File: config.mk
export PLATFORM = ihp-sg13g2
export DESIGN_NAME = pinwheel_regfile_port
export DESIGN_NICKNAME = d
export VERILOG_FILES = /design/src/rtl/pinwheel_regfile_port.sv
export SDC_FILE = /design/constraint.sdc
export NUM_CORES = 1
export LEC_CHECK = 0
export ABC_AREA = 1
export BUFFER_PORTS_ARGS = -buffer_cell sg13g2_buf_2
export CORE_MARGIN = 20
export CORE_UTILIZATION = 25
export DETAILED_ROUTE_END_ITERATION = 6
export PLACE_DENSITY = 0.6
export SKIP_LAST_GASP = 1
export SYNTH_ARGS = -nofsm -noshare
export SYNTH_HDL_FRONTEND = slang
export SYNTH_SLANG_ARGS = --single-unit
File: constraint.sdc
create_clock -name clk -period 2.6 [get_ports clk]
set_input_delay 0.78 -clock clk [delete_from_list [all_inputs] [get_ports clk]]
set_output_delay 0.78 -clock clk [all_outputs]
set_load 0.005 [all_outputs]
File: src/rtl/pinwheel_regfile_port.sv
// pinwheel_regfile_port
// Client-side controller for the pinwheel barrel-threaded register file.
// It owns both read ports and the shared write port of the dual-bank RAM.
// After reset it sweeps every entry to zero, because the block RAM has no
// reset of its own. In RUN it turns per-thread fetch requests into flat
// {thread, reg} addresses and returns operands one cycle later. Those
// operands have x0 forced to zero and a same-cycle writeback forwarded, since
// the RAM returns old data on read-during-write.

module pinwheel_regfile_port #(
    parameter int reg_count    = 32,
    parameter int reg_width    = 32,
    parameter int thread_count = 4,
    localparam int reg_bits    = $clog2(reg_count),
    localparam int thread_bits = $clog2(thread_count),
    localparam int addr_bits   = $clog2(reg_count * thread_count),
    localparam int reg_total   = reg_count * thread_count
) (
    input  logic                   clk,
    input  logic                   rst,
    // operand fetch request
    input  logic                   req_valid,
    output logic                   req_ready,
    input  logic [thread_bits-1:0] req_thread,
    input  logic [reg_bits-1:0]    req_rs1,
    input  logic [reg_bits-1:0]    req_rs2,
    // operand return
    output logic                   op_valid,
    output logic [thread_bits-1:0] op_thread,
    output logic [reg_width-1:0]   op_rs1data,
    output logic [reg_width-1:0]   op_rs2data,
    // writeback
    input  logic                   wb_valid,
    input  logic [thread_bits-1:0] wb_thread,
    input  logic [reg_bits-1:0]    wb_rd,
    input  logic [reg_width-1:0]   wb_data,
    // status
    output logic                   busy,
    // regfile RAM side
    output logic [addr_bits-1:0]   rf_raddr0,
    output logic [addr_bits-1:0]   rf_raddr1,
    input  logic [reg_width-1:0]   rf_rdata0,
    input  logic [reg_width-1:0]   rf_rdata1,
    output logic [addr_bits-1:0]   rf_waddr,
    output logic [reg_width-1:0]   rf_wdata,
    output logic                   rf_wren
);

    typedef enum logic [0:0] {
        ST_CLEAR = 1'b0,
        ST_RUN   = 1'b1
    } state_t;

    localparam logic [addr_bits-1:0] CLR_ZERO  = {addr_bits{1'b0}};
    localparam logic [addr_bits-1:0] CLR_ONE   = addr_bits'(1);
    localparam logic [addr_bits-1:0] CLR_LAST  = addr_bits'(reg_total - 1);
    localparam logic [reg_width-1:0] ZERO_WORD = {reg_width{1'b0}};
    localparam logic [reg_bits-1:0]  REG_X0    = {reg_bits{1'b0}};
    localparam logic [thread_bits-1:0] THREAD_ZERO = {thread_bits{1'b0}};

    // Flat regfile address: thread index in the upper bits, register below.
    function automatic logic [addr_bits-1:0] flat_addr(
        input logic [thread_bits-1:0] thread_idx,
        input logic [reg_bits-1:0]    reg_idx
    );
        flat_addr = addr_bits'({thread_idx, reg_idx});
    endfunction

    // Operand select: x0 wins, then the forwarded same-cycle write, then RAM.
    function automatic logic [reg_width-1:0] pick_operand(
        input logic                 zero_flag,
        input logic                 byp_flag,
        input logic [reg_width-1:0] byp_data,
        input logic [reg_width-1:0] ram_data
    );
        if (zero_flag) begin
            pick_operand = ZERO_WORD;
        end else if (byp_flag) begin
            pick_operand = byp_data;
        end else begin
            pick_operand = ram_data;
        end
    endfunction

    // FSM and sweep counter
    state_t                 state_q, state_d;
    logic [addr_bits-1:0]   clr_idx_q, clr_idx_d;

    // Operand pipeline stage (captured at acceptance, used one cycle later)
    logic                   op_valid_q, op_valid_d;
    logic [thread_bits-1:0] op_thread_q, op_thread_d;
    logic                   rs1_zero_q, rs1_zero_d;
    logic                   rs2_zero_q, rs2_zero_d;
    logic                   rs1_byp_q, rs1_byp_d;
    logic                   rs2_byp_q, rs2_byp_d;
    logic [reg_width-1:0]   byp_data_q, byp_data_d;

    // Combinational helpers
    logic                   req_ready_s;
    logic                   busy_s;
    logic                   rf_wren_s;
    logic [addr_bits-1:0]   rf_waddr_s;
    logic [reg_width-1:0]   rf_wdata_s;
    logic                   accept_s;
    logic                   wb_eff_s;
    logic [addr_bits-1:0]   wb_addr_s;
    logic [addr_bits-1:0]   raddr0_s;
    logic [addr_bits-1:0]   raddr1_s;
    logic                   byp0_s;
    logic                   byp1_s;
    logic [reg_width-1:0]   op_rs1data_s;
    logic [reg_width-1:0]   op_rs2data_s;

    // Read addresses go straight to the RAM so data lands the next cycle.
    always_comb begin
        raddr0_s = flat_addr(req_thread, req_rs1);
        raddr1_s = flat_addr(req_thread, req_rs2);
    end

    // Writeback qualification and same-cycle collision detection per port.
    always_comb begin
        wb_addr_s = flat_addr(wb_thread, wb_rd);
        wb_eff_s  = wb_valid & (wb_rd != REG_X0) & (state_q == ST_RUN) & ~rst;
        byp0_s    = wb_eff_s & (wb_addr_s == raddr0_s);
        byp1_s    = wb_eff_s & (wb_addr_s == raddr1_s);
        accept_s  = req_valid & req_ready_s;
    end

    // FSM state register and clear-sweep counter.
    always_ff @(posedge clk) begin
        if (rst) begin
            state_q   <= ST_CLEAR;
            clr_idx_q <= CLR_ZERO;
        end else begin
            state_q   <= state_d;
            clr_idx_q <= clr_idx_d;
        end
    end

    // FSM next state: sweep every entry once, then stay in RUN until reset.
    always_comb begin
        state_d   = state_q;
        clr_idx_d = clr_idx_q;
        case (state_q)
            ST_CLEAR: begin
                if (clr_idx_q == CLR_LAST) begin
                    state_d   = ST_RUN;
                    clr_idx_d = CLR_ZERO;
                end else begin
                    state_d   = ST_CLEAR;
                    clr_idx_d = clr_idx_q + CLR_ONE;
                end
            end
            ST_RUN: begin
                state_d   = ST_RUN;
                clr_idx_d = CLR_ZERO;
            end
            default: begin
                state_d   = ST_CLEAR;
                clr_idx_d = CLR_ZERO;
            end
        endcase
    end

    // FSM outputs: the sweep owns the write port in CLEAR, writeback in RUN.
    always_comb begin
        req_ready_s = 1'b0;
        busy_s      = 1'b1;
        rf_wren_s   = 1'b0;
        rf_waddr_s  = CLR_ZERO;
        rf_wdata_s  = ZERO_WORD;
        if (rst) begin
            req_ready_s = 1'b0;
            busy_s      = 1'b1;
            rf_wren_s   = 1'b0;
            rf_waddr_s  = CLR_ZERO;
            rf_wdata_s  = ZERO_WORD;
        end else begin
            case (state_q)
                ST_CLEAR: begin
                    req_ready_s = 1'b0;
                    busy_s      = 1'b1;
                    rf_wren_s   = 1'b1;
                    rf_waddr_s  = clr_idx_q;
                    rf_wdata_s  = ZERO_WORD;
                end
                ST_RUN: begin
                    req_ready_s = 1'b1;
                    busy_s      = 1'b0;
                    rf_wren_s   = wb_eff_s;
                    rf_waddr_s  = wb_addr_s;
                    rf_wdata_s  = wb_data;
                end
                default: begin
                    req_ready_s = 1'b0;
                    busy_s      = 1'b1;
                    rf_wren_s   = 1'b0;
                    rf_waddr_s  = CLR_ZERO;
                    rf_wdata_s  = ZERO_WORD;
                end
            endcase
        end
    end

    // Operand stage next state: capture flags and forwarded data on accept.
    always_comb begin
        op_valid_d  = accept_s;
        op_thread_d = op_thread_q;
        rs1_zero_d  = rs1_zero_q;
        rs2_zero_d  = rs2_zero_q;
        rs1_byp_d   = rs1_byp_q;
        rs2_byp_d   = rs2_byp_q;
        byp_data_d  = byp_data_q;
        if (accept_s) begin
            op_thread_d = req_thread;
            rs1_zero_d  = (req_rs1 == REG_X0);
            rs2_zero_d  = (req_rs2 == REG_X0);
            rs1_byp_d   = byp0_s;
            rs2_byp_d   = byp1_s;
            byp_data_d  = wb_data;
        end else begin
            op_thread_d = op_thread_q;
            rs1_zero_d  = rs1_zero_q;
            rs2_zero_d  = rs2_zero_q;
            rs1_byp_d   = rs1_byp_q;
            rs2_byp_d   = rs2_byp_q;
            byp_data_d  = byp_data_q;
        end
    end

    // Operand stage registers; reset kills any in-flight operand and
    // parks the zero flags so the data outputs read 0.
    always_ff @(posedge clk) begin
        if (rst) begin
            op_valid_q  <= 1'b0;
            op_thread_q <= THREAD_ZERO;
            rs1_zero_q  <= 1'b1;
            rs2_zero_q  <= 1'b1;
            rs1_byp_q   <= 1'b0;
            rs2_byp_q   <= 1'b0;
            byp_data_q  <= ZERO_WORD;
        end else begin
            op_valid_q  <= op_valid_d;
            op_thread_q <= op_thread_d;
            rs1_zero_q  <= rs1_zero_d;
            rs2_zero_q  <= rs2_zero_d;
            rs1_byp_q   <= rs1_byp_d;
            rs2_byp_q   <= rs2_byp_d;
            byp_data_q  <= byp_data_d;
        end
    end

    // Final operand mux against the RAM data arriving this cycle.
    always_comb begin
        op_rs1data_s = pick_operand(rs1_zero_q, rs1_byp_q, byp_data_q, rf_rdata0);
        op_rs2data_s = pick_operand(rs2_zero_q, rs2_byp_q, byp_data_q, rf_rdata1);
    end

    assign req_ready  = req_ready_s;
    assign busy       = busy_s;
    assign rf_raddr0  = raddr0_s;
    assign rf_raddr1  = raddr1_s;
    assign rf_wren    = rf_wren_s;
    assign rf_waddr   = rf_waddr_s;
    assign rf_wdata   = rf_wdata_s;
    assign op_valid   = op_valid_q;
    assign op_thread  = op_thread_q;
    assign op_rs1data = op_rs1data_s;
    assign op_rs2data = op_rs2data_s;

endmodule

File: ihp-sg13g2_excerpts/config.mk
# Some lines of ihp-sg13g2/config.mk
# The design's config.mk overrides what is set with ?=.
export DONT_USE_CELLS += \
sg13g2_lgcp_1 \
sg13g2_sighold \
sg13g2_slgcp_1 \
sg13g2_dfrbp_2
export CORE_MARGIN ?= 17.5
export PLACE_DENSITY ?= 0.65
export MIN_ROUTING_LAYER    ?= Metal2
export MAX_ROUTING_LAYER    ?= Metal5
File: ihp-sg13g2_excerpts/tech.lef
# Some lines of ihp-sg13g2/lef/sg13g2_tech.lef
LAYER Metal1
  TYPE ROUTING ;
  DIRECTION HORIZONTAL ;
  PITCH 0.42 ;
  WIDTH 0.16 ;
END Metal1
LAYER Metal2
  TYPE ROUTING ;
  DIRECTION VERTICAL ;
  PITCH 0.48 ;
  WIDTH 0.20 ;
END Metal2
LAYER Metal3
  TYPE ROUTING ;
  DIRECTION HORIZONTAL ;
  PITCH 0.42 ;
  WIDTH 0.20 ;
END Metal3
LAYER Metal4
  TYPE ROUTING ;
  DIRECTION VERTICAL ;
  PITCH 0.48 ;
  WIDTH 0.20 ;
END Metal4
LAYER Metal5
  TYPE ROUTING ;
  DIRECTION HORIZONTAL ;
  PITCH 0.42 ;
  WIDTH 0.20 ;
END Metal5
# Some lines of ihp-sg13g2/lef/sg13g2_stdcell.lef
SITE CoreSite
  CLASS CORE ;
  SIZE 0.48 BY 3.78 ;
END CoreSite
File: ihp-sg13g2_excerpts/setRC.tcl
# Some lines of ihp-sg13g2/setRC.tcl
# Resistance in kohm and capacitance in pF, per um of wire. Final timing uses extracted values instead.
set_layer_rc -layer Metal2 -resistance 2.53519E-03 -capacitance 1.69121E-04
set_layer_rc -layer Metal3 -resistance 1.54329E-03 -capacitance 1.82832E-04
set_layer_rc -layer Metal4 -resistance 6.31424E-04 -capacitance 1.66454E-04
set_layer_rc -layer Metal5 -resistance 6.84051E-04 -capacitance 8.57431E-05
set_wire_rc -signal -resistance 2.07259E-03 -capacitance 1.73072E-04
set_wire_rc -clock -resistance 2.48603E-03 -capacitance 1.44812E-04
File: ihp-sg13g2_excerpts/cells.lib
/* Excerpt of the cell library that the flow read, with its values unchanged. Cells: for some kinds
   of gate, the type with the most total area after synthesis of the first run. It also covers part
   of the worst setup path after synthesis of the first run. Delay tables are given for some arcs of
   that path, cut to the rows and columns near its slews and loads. Other cells, attributes and
   tables are omitted. */
/* ihp-sg13g2/lib/sg13g2_stdcell_typ_1p20V_25C.lib */
library (sg13g2_stdcell_typ_1p20V_25C) {
  delay_model : table_lookup;
  capacitive_load_unit (1,pf);
  leakage_power_unit : "1pW";
  time_unit : "1ns";
  voltage_unit : "1V";
  nom_temperature : 25;
  nom_voltage : 1.2;
  operating_conditions (sg13g2_stdcell_typ_1p20V_25C) {
    process : 1;
    temperature : 25;
    voltage : 1.2;
  }
  lu_table_template (TIMING_DELAY_7x7ds1) {
    variable_1 : input_net_transition;
    variable_2 : total_output_net_capacitance;
  }
  cell (sg13g2_a21oi_1) {
    area : 9.072;
    cell_leakage_power : 114.477;
    pin (Y) {
      direction : "output";
      function : "!((A1*A2)+B1)";
    }
    pin (A1) {
      direction : "input";
      capacitance : 0.00301392;
    }
    pin (A2) {
      direction : "input";
      capacitance : 0.00304949;
    }
    pin (B1) {
      direction : "input";
      capacitance : 0.00287829;
    }
  }
  cell (sg13g2_buf_1) {
    area : 7.2576;
    pin (X) {
      direction : "output";
      function : "A";
      timing () {
        related_pin : "A";
        timing_sense : positive_unate;
        timing_type : combinational;
        cell_fall (TIMING_DELAY_7x7ds1) {
          index_1 ("0.0186, 0.0966");
          index_2 ("0.0234, 0.039");
          values ( \
            "0.107891, 0.142774", \
            "0.142136, 0.177085" \
          );
        }
      }
    }
    pin (A) {
      direction : "input";
      capacitance : 0.00226339;
    }
  }
  cell (sg13g2_buf_2) {
    area : 9.072;
    pin (X) {
      direction : "output";
      function : "A";
      timing () {
        related_pin : "A";
        timing_sense : positive_unate;
        timing_type : combinational;
        cell_fall (TIMING_DELAY_7x7ds1) {
          index_1 ("0.0186, 0.0966");
          index_2 ("0.001, 0.0468, 0.078");
          values ( \
            "0.0610477, 0.122568, 0.157706", \
            "0.0973287, 0.160149, 0.195372" \
          );
        }
      }
    }
    pin (A) {
      direction : "input";
      capacitance : 0.00261926;
    }
  }
  cell (sg13g2_dfrbpq_1) {
    area : 48.9888;
    cell_leakage_power : 510.516;
    pin (Q) {
      direction : "output";
      function : "IQ";
    }
    pin (CLK) {
      direction : "input";
      capacitance : 0.00276968;
    }
    pin (D) {
      direction : "input";
      capacitance : 0.00141962;
    }
    pin (RESET_B) {
      direction : "input";
      capacitance : 0.00508666;
    }
    ff (IQ,IQN) {
      clear : "RESET_B'";
      clocked_on : "CLK";
      next_state : "D";
    }
  }
  cell (sg13g2_inv_4) {
    area : 10.8864;
    pin (Y) {
      direction : "output";
      function : "!(A)";
      timing () {
        related_pin : "A";
        timing_sense : negative_unate;
        timing_type : combinational;
        cell_rise (TIMING_DELAY_7x7ds1) {
          index_1 ("0.0186, 0.0966");
          index_2 ("0.001, 0.0936");
          values ( \
            "0.01671, 0.0844096", \
            "0.031066, 0.126824" \
          );
        }
      }
    }
    pin (A) {
      direction : "input";
      capacitance : 0.0112211;
    }
  }
  cell (sg13g2_nand2_1) {
    area : 7.2576;
    cell_leakage_power : 81.2456;
    pin (Y) {
      direction : "output";
      function : "!(A*B)";
    }
    pin (A) {
      direction : "input";
      capacitance : 0.00288593;
    }
    pin (B) {
      direction : "input";
      capacitance : 0.00297812;
    }
  }
  cell (sg13g2_nand2_2) {
    area : 10.8864;
    pin (Y) {
      direction : "output";
      function : "!(A*B)";
      timing () {
        related_pin : "A";
        timing_sense : negative_unate;
        timing_type : combinational;
        cell_fall (TIMING_DELAY_7x7ds1) {
          index_1 ("0.0186, 0.0966");
          index_2 ("0.001, 0.0468");
          values ( \
            "0.027759, 0.128487", \
            "0.0486642, 0.169885" \
          );
        }
      }
    }
    pin (A) {
      direction : "input";
      capacitance : 0.00559162;
    }
    pin (B) {
      direction : "input";
      capacitance : 0.00571313;
    }
  }
  cell (sg13g2_nor2b_1) {
    area : 9.072;
    cell_leakage_power : 130.258;
    pin (Y) {
      direction : "output";
      function : "!(A+!B_N)";
      timing () {
        related_pin : "A";
        timing_sense : negative_unate;
        timing_type : combinational;
        cell_rise (TIMING_DELAY_7x7ds1) {
          index_1 ("0.0186, 0.0966, 0.174");
          index_2 ("0.001, 0.0234, 0.039");
          values ( \
            "0.035322, 0.168088, 0.258256", \
            "0.0582541, 0.20336, 0.293643", \
            "0.0706163, 0.236802, 0.328509" \
          );
        }
      }
    }
    pin (A) {
      direction : "input";
      capacitance : 0.00292348;
    }
    pin (B_N) {
      direction : "input";
      capacitance : 0.00226593;
    }
  }
  cell (sg13g2_o21ai_1) {
    area : 9.072;
    cell_leakage_power : 126.64;
    pin (Y) {
      direction : "output";
      function : "!((A1+A2)*B1)";
    }
    pin (A1) {
      direction : "input";
      capacitance : 0.00337155;
    }
    pin (A2) {
      direction : "input";
      capacitance : 0.0033406;
    }
    pin (B1) {
      direction : "input";
      capacitance : 0.00320963;
    }
  }
}
# ---- After elaboration in Yosys (flattened, before gate mapping)
# Index checks and enable logic that the tools add are counted.
dict set report totals {
  ff_bits 47
  latch_bits 0
  ramBits 0
  mem_bits_ro 0
  inputBits 119
  out_inout_bits 123
  elab_cells 42
  memories 0
}
dict set report op_classes {
  addsub 1
  mul 0
  n_div 0
  magnitude_cmp 0
  n_eq_ne 3
  n_shift 0
  n_mux 18
  n_bitwise 8
  reduce_logical 3
}
# op n
set ops {}
lappend ops {{$mux W32} 5}
lappend ops {{$pmux W32 S2} 1}
lappend ops {{$pmux W7 S2} 2}
lappend ops {{$eq A7 B7 Y1} 2}
lappend ops {{$mux W7} 2}
lappend ops {{$logic_not A5 Y1} 2}
lappend ops {{$pmux W1 S2} 4}
lappend ops {{$add A7 B1 Y7 const B} 1}
lappend ops {{$eq A7 B7 Y1 const B} 1}
lappend ops {{$and A1 B1 Y1} 6}
lappend ops {{$reduce_bool A5 Y1} 1}
lappend ops {{$mux W1} 4}
lappend ops {{$not A1 Y1} 2}

# ---- Logic depth before layout (Yosys ltp)
# Gate-level depths: netlist of the first run.
dict set report logic_depth {
  depth_word 6
  ltp_mapped 7
  mapped_depth_nobuf 7
}

# ---- Worst setup path after synthesis of the first run
# Ideal clock, no wire load.
dict set report synth_path {
  path_type {in2out}
  from {in rst}
  to {out rf_wdata[22]}
  arrival_ns 1.203
  required_ns 1.820
  setup_slack_ns 0.617
  path_stages 5
  path_buffers 2
  cell_sequence {inv_4 nand2_2 buf_1 buf_2 nor2b_1}
}
dict set report synth_via {
  elab_chain_len 1
}
# item line_no
set synth_lines {}
lappend synth_lines {{start, declared} 20} ;# input logic rst,
lappend synth_lines {{$mux W32} 172} ;# if (rst) begin
lappend synth_lines {{end, declared} 45} ;# output logic [reg_width-1:0] rf_wdata,
# No other way between the ends.

# ---- Final worst setup path of the first run
dict set report layout_path {
  from {in rst}
  to {out rf_wdata[13]}
}
# The elaborated chain is that of the path after synthesis.

# ---- Cells and area after synthesis of the first run, for the excerpt's cell types
# cell n total_area_um2
set synth_cell_usage {}
lappend synth_cell_usage {dfrbpq_1 47 2302.5}
lappend synth_cell_usage {o21ai_1 106 961.6}
lappend synth_cell_usage {a21oi_1 64 580.6}
lappend synth_cell_usage {nand2_1 61 442.7}
lappend synth_cell_usage {nor2b_1 40 362.9}
lappend synth_cell_usage {buf_1 33 239.5}
lappend synth_cell_usage {buf_2 5 45.4}
lappend synth_cell_usage {inv_4 2 21.8}
lappend synth_cell_usage {nand2_2 1 10.9}
lappend synth_cell_usage {{other types (15)} 98 870.8}
lappend synth_cell_usage {total 457 5838.7}

# ---- Slew, load and delay along the worst setup path after synthesis of the first run
# Ideal clock, no wire load.
dict set report synth_path_start {
  path_type {in2out}
  input_arrival_ns 0.7800
}
# cell arc edge_in_out in_slew_ns load_cap_pF arc_delay_ns t_out_ns
set synth_path_arcs {}
lappend synth_path_arcs {inv_4 A->Y fall->rise 0.0000 0.0150 0.0225 0.8025}
lappend synth_path_arcs {nand2_2 A->Y rise->fall 0.0197 0.0134 0.0554 0.8580}
lappend synth_path_arcs {buf_1 A->X fall->fall 0.0537 0.0286 0.1349 0.9929}
lappend synth_path_arcs {buf_2 A->X fall->fall 0.0955 0.0306 0.1375 1.1304}
lappend synth_path_arcs {nor2b_1 A->Y fall->rise 0.0600 0.0050 0.0724 1.2027}
dict set report synth_capture {
  arrival_ns 1.2027
  required_ns 1.8200
  setup_slack_ns 0.6173
}

==> out/metrics.cfg, run 1 <==
[yosys]
synth.distinct_cells = 24
yosysTopAreaCellShare = 0.394
yosysWarnings = 1
syn_inst = 457
avgSynthCellArea_sq_um = 12.8
synthFlopType = dfrbpq_1
yosysTopAreaCell = dfrbpq_1
ys_ff_latch = 47
ys_seq_area_frac = 0.394
synth_area_leaders = dfrbpq_1 39%, o21ai_1 16%, a21oi_1 9.9%, nand2_1 7.6%, nor2b_1 6.2%
synth_area_sq_um = 5840

[timing]
drv_fanout = 0
skew_ns = 0.00147
period_share = 0.879
rsz0062_at_grt = no
max_slew.worst_pin.slew_ns = 0.239
period_minus_slack_ns = 2.29
hold_viol = 0
finalSetupViolCount = 0
max_freq_mhz = 438
slew_headroom = 0.905
final-max-slew-violation-count = 0
timing.setup.tns_ns = 0

[clock_tree]
numCtsBuffers = 9
cts_sinks = 47
cts_setup_buffers = 0
clk_path_buf_depth = 2
clk_latency_ns = 0.18
cts_tree = done
cts_root_buf = buf_8
clk_pin_slew_ns = 0.03
cts_resized = 0
cts_htree_levels = 3
hold_buffers = 0

[drt]
drc = 0
drtIter0Drc = 147
num_vias = 3786
drt_wl_total_microns = 20200
ant_nets = 0
wl_per_cell_microns = 26.6
firstDrtPassIters = 4
vias_per_cell = 4.99

[grt]
grt_max_degree = 9
first_global_vias = 3841
grt_pass1_wl_microns = 28200
grt.overflow.total = 0
antenna_found_initial = 0
grt.total_usage = 0.0695

[finish]
areaGrowthSynthToFinish_pct = 45.8
n_antenna_cell = 0
layout-drive-gt1-share = 0.340
layout.nets = 879
finalCoreUtilization = 0.378

[die]
die_x_microns = 193
io_pins = 242
core_area_sq_um = 22500
initial_utilization = 0.259
die_h_microns = 193
placementRows = 39
tap_cells = 0
die_area_sq_um = 37200

[run]
cap_violations = 0

[critical_path]
critPathRequiredTime_ns = 1.82
cp.arrival_ns = 1.51
crit_fanout = 8
end_kind = output port
criticalPathCategory = in -> out
startpoint_type = input port
worst-r2r-setup-slack_ns = 1.21

[placement]
gp_congestion = 0.604
hpwl_microns = 17300
port_buffers = 241

[pwr]
power_per_cell_area_nw_per_um2 = 184
sw_frac_of_total = 0.161
p_seq_frac = 0.628
p_comb_frac = 0.085
clkPwrFrac = 0.287
power.switching_uw = 252
internal_power_uw = 1310
peakVddDrop_uv = 4140
p_leak_uw = 0.907

[min_path]
min_path_type = reg -> reg

[status]
status = finished clean

==> per-layer routing <==
layer | wire (microns) | share of wire | track usage
Metal5 | 0 | 0 | 0
Metal4 | 208 | 0.010 | 0
Metal3 | 9230 | 0.46 | 0.118
Metal2 | 10700 | 0.53 | 0.165
==> power groups by stage <==
stage	sequential (uW)	combinational, uW	clock [uW]
2_1_floorplan	989	52.3	0
3_3_place_gp	990	132	0
3_5_place_dp	990	133	0
4_1_cts	980	133	468
5_1_grt	980	146	493
6_report	981	133	449
==> synth_stat cells (5+ instances only) <==
library cell and count:
o21ai_1 106, a21oi_1 64, nand2_1 61, inv_1 49
dfrbpq_1 47, nor2b_1 40, buf_1 33, xnor2_1 12
nor2_1 9, nand3_1 7, buf_2 5, buf_8 5
==> cell usage in the layout, fill, tap and decap left out, drive strengths merged <==
master / n
tiehi: 47
xor2: 1
o21ai: 106
nor2b: 41
xnor2: 12
nand3b: 1
dfrbpq: 47
nor2: 10
a22oi: 2
nand4: 2
nand3: 7
nor3: 5
a21oi: 64
inv: 52
buf: 300
nand2: 62
==> flip-flops by register name (all words and copies together) (netlist names) <==
signal and cells:
op_valid 1, byp_data_q 32, rs1_byp_q 1, rs2_zero_q 1
state_q 1, clr_idx_q 7, rs2_byp_q 1, rs1_zero_q 1
op_thread 2
==> final cells by class <==
cell class,count,area (sq um)
Clock buffer,9,212
Clock inverter,1,5.44
Fill cell,1539,14000
Inverter,51,288
Multi-Input combinational cell,313,2810
Sequential cell,47,2300
Tie cell,47,341
Timing Repair Buffer,291,2550
==> critical path, stage by stage <==
cell	delay, ns
buf_2	0.08
inv_4	0.04
nand2_2	0.04
buf_1	0.21
buf_1	0.21
nor2b_1	0.06
buf_2	0.08
==> final timing paths <==
path	from	to	depth (start not counted)
worst max-delay path	rst	rf_wdata[13]	7
worst min-delay path	op_thread[0]$_SDFFE_PP0P_	op_thread[0]$_SDFFE_PP0P_	2
worst max register to register	state_q$_SDFF_PP0_	byp_data_q[16]$_SDFFE_PP0P_	8
worst min register to register	op_thread[0]$_SDFFE_PP0P_	op_thread[0]$_SDFFE_PP0P_	2
==> through the flow <==
stage               hold WS, ns  area, sq um  setup slack [ns]  cells  total power [uW]
floorplan                 0.284         6170             0.617    503              1040
global placement          0.290         8290             0.295    749              1120
detailed placement        0.292         8290             0.281    749              1120
CTS                       0.301         8510             0.279    759              1580
global route              0.338         8510             0.209    759              1620
finish                    0.299         8510             0.315    759              1560
==> cell families after synthesis <==
group           count (synthesis)  synth area share
buf+inv                        96             0.123
flops                          47             0.394
xor+xnor                       13            0.0323
compound gates                172             0.268
simple gates                  128             0.181
other cells                     1           0.00124
(Power assumes the default switching activity.)
==> run 2, diff against run 1 <==
--- a/config.mk
+++ b/config.mk
@@ -5,12 +5,11 @@
 export SDC_FILE = /design/constraint.sdc
 export NUM_CORES = 1
 export LEC_CHECK = 0
-export ABC_AREA = 1
 export BUFFER_PORTS_ARGS = -buffer_cell sg13g2_buf_2
 export CORE_MARGIN = 20
 export CORE_UTILIZATION = 25
 export DETAILED_ROUTE_END_ITERATION = 6
-export PLACE_DENSITY = 0.6
+export PLACE_DENSITY = 0.58
 export SKIP_LAST_GASP = 1
 export SYNTH_ARGS = -nofsm -noshare
 export SYNTH_HDL_FRONTEND = slang
==> out/metrics.cfg, run 2 <==
[yosys]
syn_inst = 513
synthMuxAreaShare = 0
synth_compound_area_frac = 0.164
yosysTopAreaCellShare = 0.365
ys_ff_latch = 47
yosysWarnings = 1
synth_comb_area_leader = simple AND/OR/NAND/NOR gates
yosysTopAreaCell = dfrbpq_1
synth_xor_area_frac = 0.0414
synth_area_sq_um = 6310
synthFlopType = dfrbpq_1
synth.distinct_cells = 24
avgSynthCellArea_sq_um = 12.3
synth_area_leaders = dfrbpq_1 36%, nand2_1 17%, a21oi_1 15%, nand2b_1 9.9%, buf_1 5.6%
ys_seq_area_frac = 0.365
synth.most_common_cell = nand2_1
synthTopCellsByCount = 148 x nand2_1, 106 x a21oi_1, 69 x nand2b_1
synth-simple-area-share = 0.350

[placement]
port_buffers = 241
dpl_worst_slack_ns = 0.303
gp_congestion = 0.603
hpwl_microns = 17900
dp_cells = 800

[pwr]
power_per_cell_area_nw_per_um2 = 173
p_comb_frac = 0.085
sw_frac_of_total = 0.161
internal_power_uw = 1310
peakVddDrop_uv = 3010
p_seq_frac = 0.630
total_power_uw = 1560
power.switching_uw = 251
clkPwrFrac = 0.285
p_leak_uw = 1.01

[critical_path]
crit_fanout = 8
startpoint_type = input port
end_kind = output port
critPathRequiredTime_ns = 1.82
crit_path_max_incr_delay_ns = 0.16
criticalPathCategory = in -> out
path_cells = buf_2, nor2b_2, buf_4, buf_1, and2_1, buf_2
cp_slowest_cell = buf_4
crit_path_frequent_cell = buf_2
cp.arrival_ns = 1.49

[min_path]
min_path_type = reg -> reg

[drt]
vias_per_cell = 4.87
firstDrtPassIters = 4
wl_per_cell_microns = 25.7
drtIter0Drc = 131
ant_nets = 0
num_vias = 3944
drt_wl_total_microns = 20900
drc = 0

[clock_tree]
clk_latency_ns = 0.17
numCtsBuffers = 9
clk_pin_slew_ns = 0.03
cts_tree = done
cts_htree_levels = 3
clk_path_buf_depth = 2
cts_setup_buffers = 0
hold_buffers = 0
cts_sinks = 47
cts_resized = 0
cts_root_buf = buf_8

[grt]
grt_max_degree = 9
antenna_found_initial = 0
grt_pass1_wl_microns = 29700
grt.total_usage = 0.0672
first_global_vias = 4277
grt.overflow.total = 0

[finish]
layout_common_cells = 241 x buf_2, 148 x nand2_1, 106 x a21oi_1, 69 x nand2b_1, 56 x buf_1
layout.nets = 930
largest_register_ffs = 32
areaGrowthSynthToFinish_pct = 42.5
largest-register = byp_data_q
mostFrequentLayoutCell = buf_2
fin_cells = 810
layout-drive-gt1-share = 0.314
n_antenna_cell = 0

[timing]
fin_ws_ns = 0.333
period_minus_slack_ns = 2.27
rsz0062_at_grt = no
slew_headroom = 0.899
max_slew.worst_pin.slew_ns = 0.253
final-max-slew-violation-count = 0
max_freq_mhz = 441
period_share = 0.872
drv_fanout = 0
timing.setup.tns_ns = 0
hold_viol = 0
skew_ns = 0.00247
finalSetupViolCount = 0

[die]
placementRows = 41
die_area_sq_um = 39600
die_x_microns = 199
io_pins = 242
initial_utilization = 0.257
tap_cells = 0
die_h_microns = 199
core_area_sq_um = 24500

[run]
cap_violations = 0

[status]
status = finished clean

-- run 2: worst max-delay path, delay by kind of cell --
family	cells	cell delay, ns
AND/OR/NAND/NOR	2	0.23
buffers and inverters	4	0.49
-- run 2: layer usage --
layer / GRT usage / vias to the layer above / routed length [microns]
Metal4: 0 / 0 / 96
Metal5: 0 / - / 0
Metal3: 0.122 / 19 / 10400
Metal2: 0.149 / 1707 / 10300
Metal1: - / 2218 / -
-- run 2: logic make-up after synthesis --
logic type,count (synthesis)
XOR/XNOR,18
buffers and inverters,60
other,1
AND/OR/NAND/NOR,273
AO/OA/AOI/OAI,114
flip-flops,47
-- run 2: power by group through the flow --
stage / Clock, uW / Combinational (uW) / Sequential [uW]
2_1_floorplan: 0 / 49.0 / 989
3_3_place_gp: 0 / 131 / 991
3_5_place_dp: 0 / 132 / 991
4_1_cts: 464 / 133 / 981
5_1_grt: 489 / 147 / 981
6_report: 444 / 133 / 982
-- run 2: path summary, 6_finish.rpt --
check                            start                           to  slack (ns)  cells after the start
max                                rst                 rf_wdata[16]        0.33                      6
min          op_thread[0]$_SDFFE_PP0P_    op_thread[0]$_SDFFE_PP0P_        0.31                      2
max reg2reg         state_q$_SDFF_PP0_  byp_data_q[11]$_SDFFE_PP0P_        1.32                      7
min reg2reg  op_thread[0]$_SDFFE_PP0P_    op_thread[0]$_SDFFE_PP0P_        0.31                      2
-- run 2: area by class of cell --
type | count | area, sq um
repair buffers | 298 | 2610
fillers | 1671 | 15600
clock inverters | 1 | 5.44
multi-input cells | 405 | 3510
tie cells | 47 | 341
clock buffers | 9 | 212
flip-flops and latches | 47 | 2300
inverters | 3 | 21.8
-- run 2: metrics by stage --
step	cell area [sq um]	hold WS [ns]	utilization
global route	9000	0.332	0.367
floorplan	6650	0.285	-
CTS	9000	0.308	0.367
detailed placement	8780	0.300	0.358
finish	9000	0.307	0.367
global placement	8780	0.293	0.358
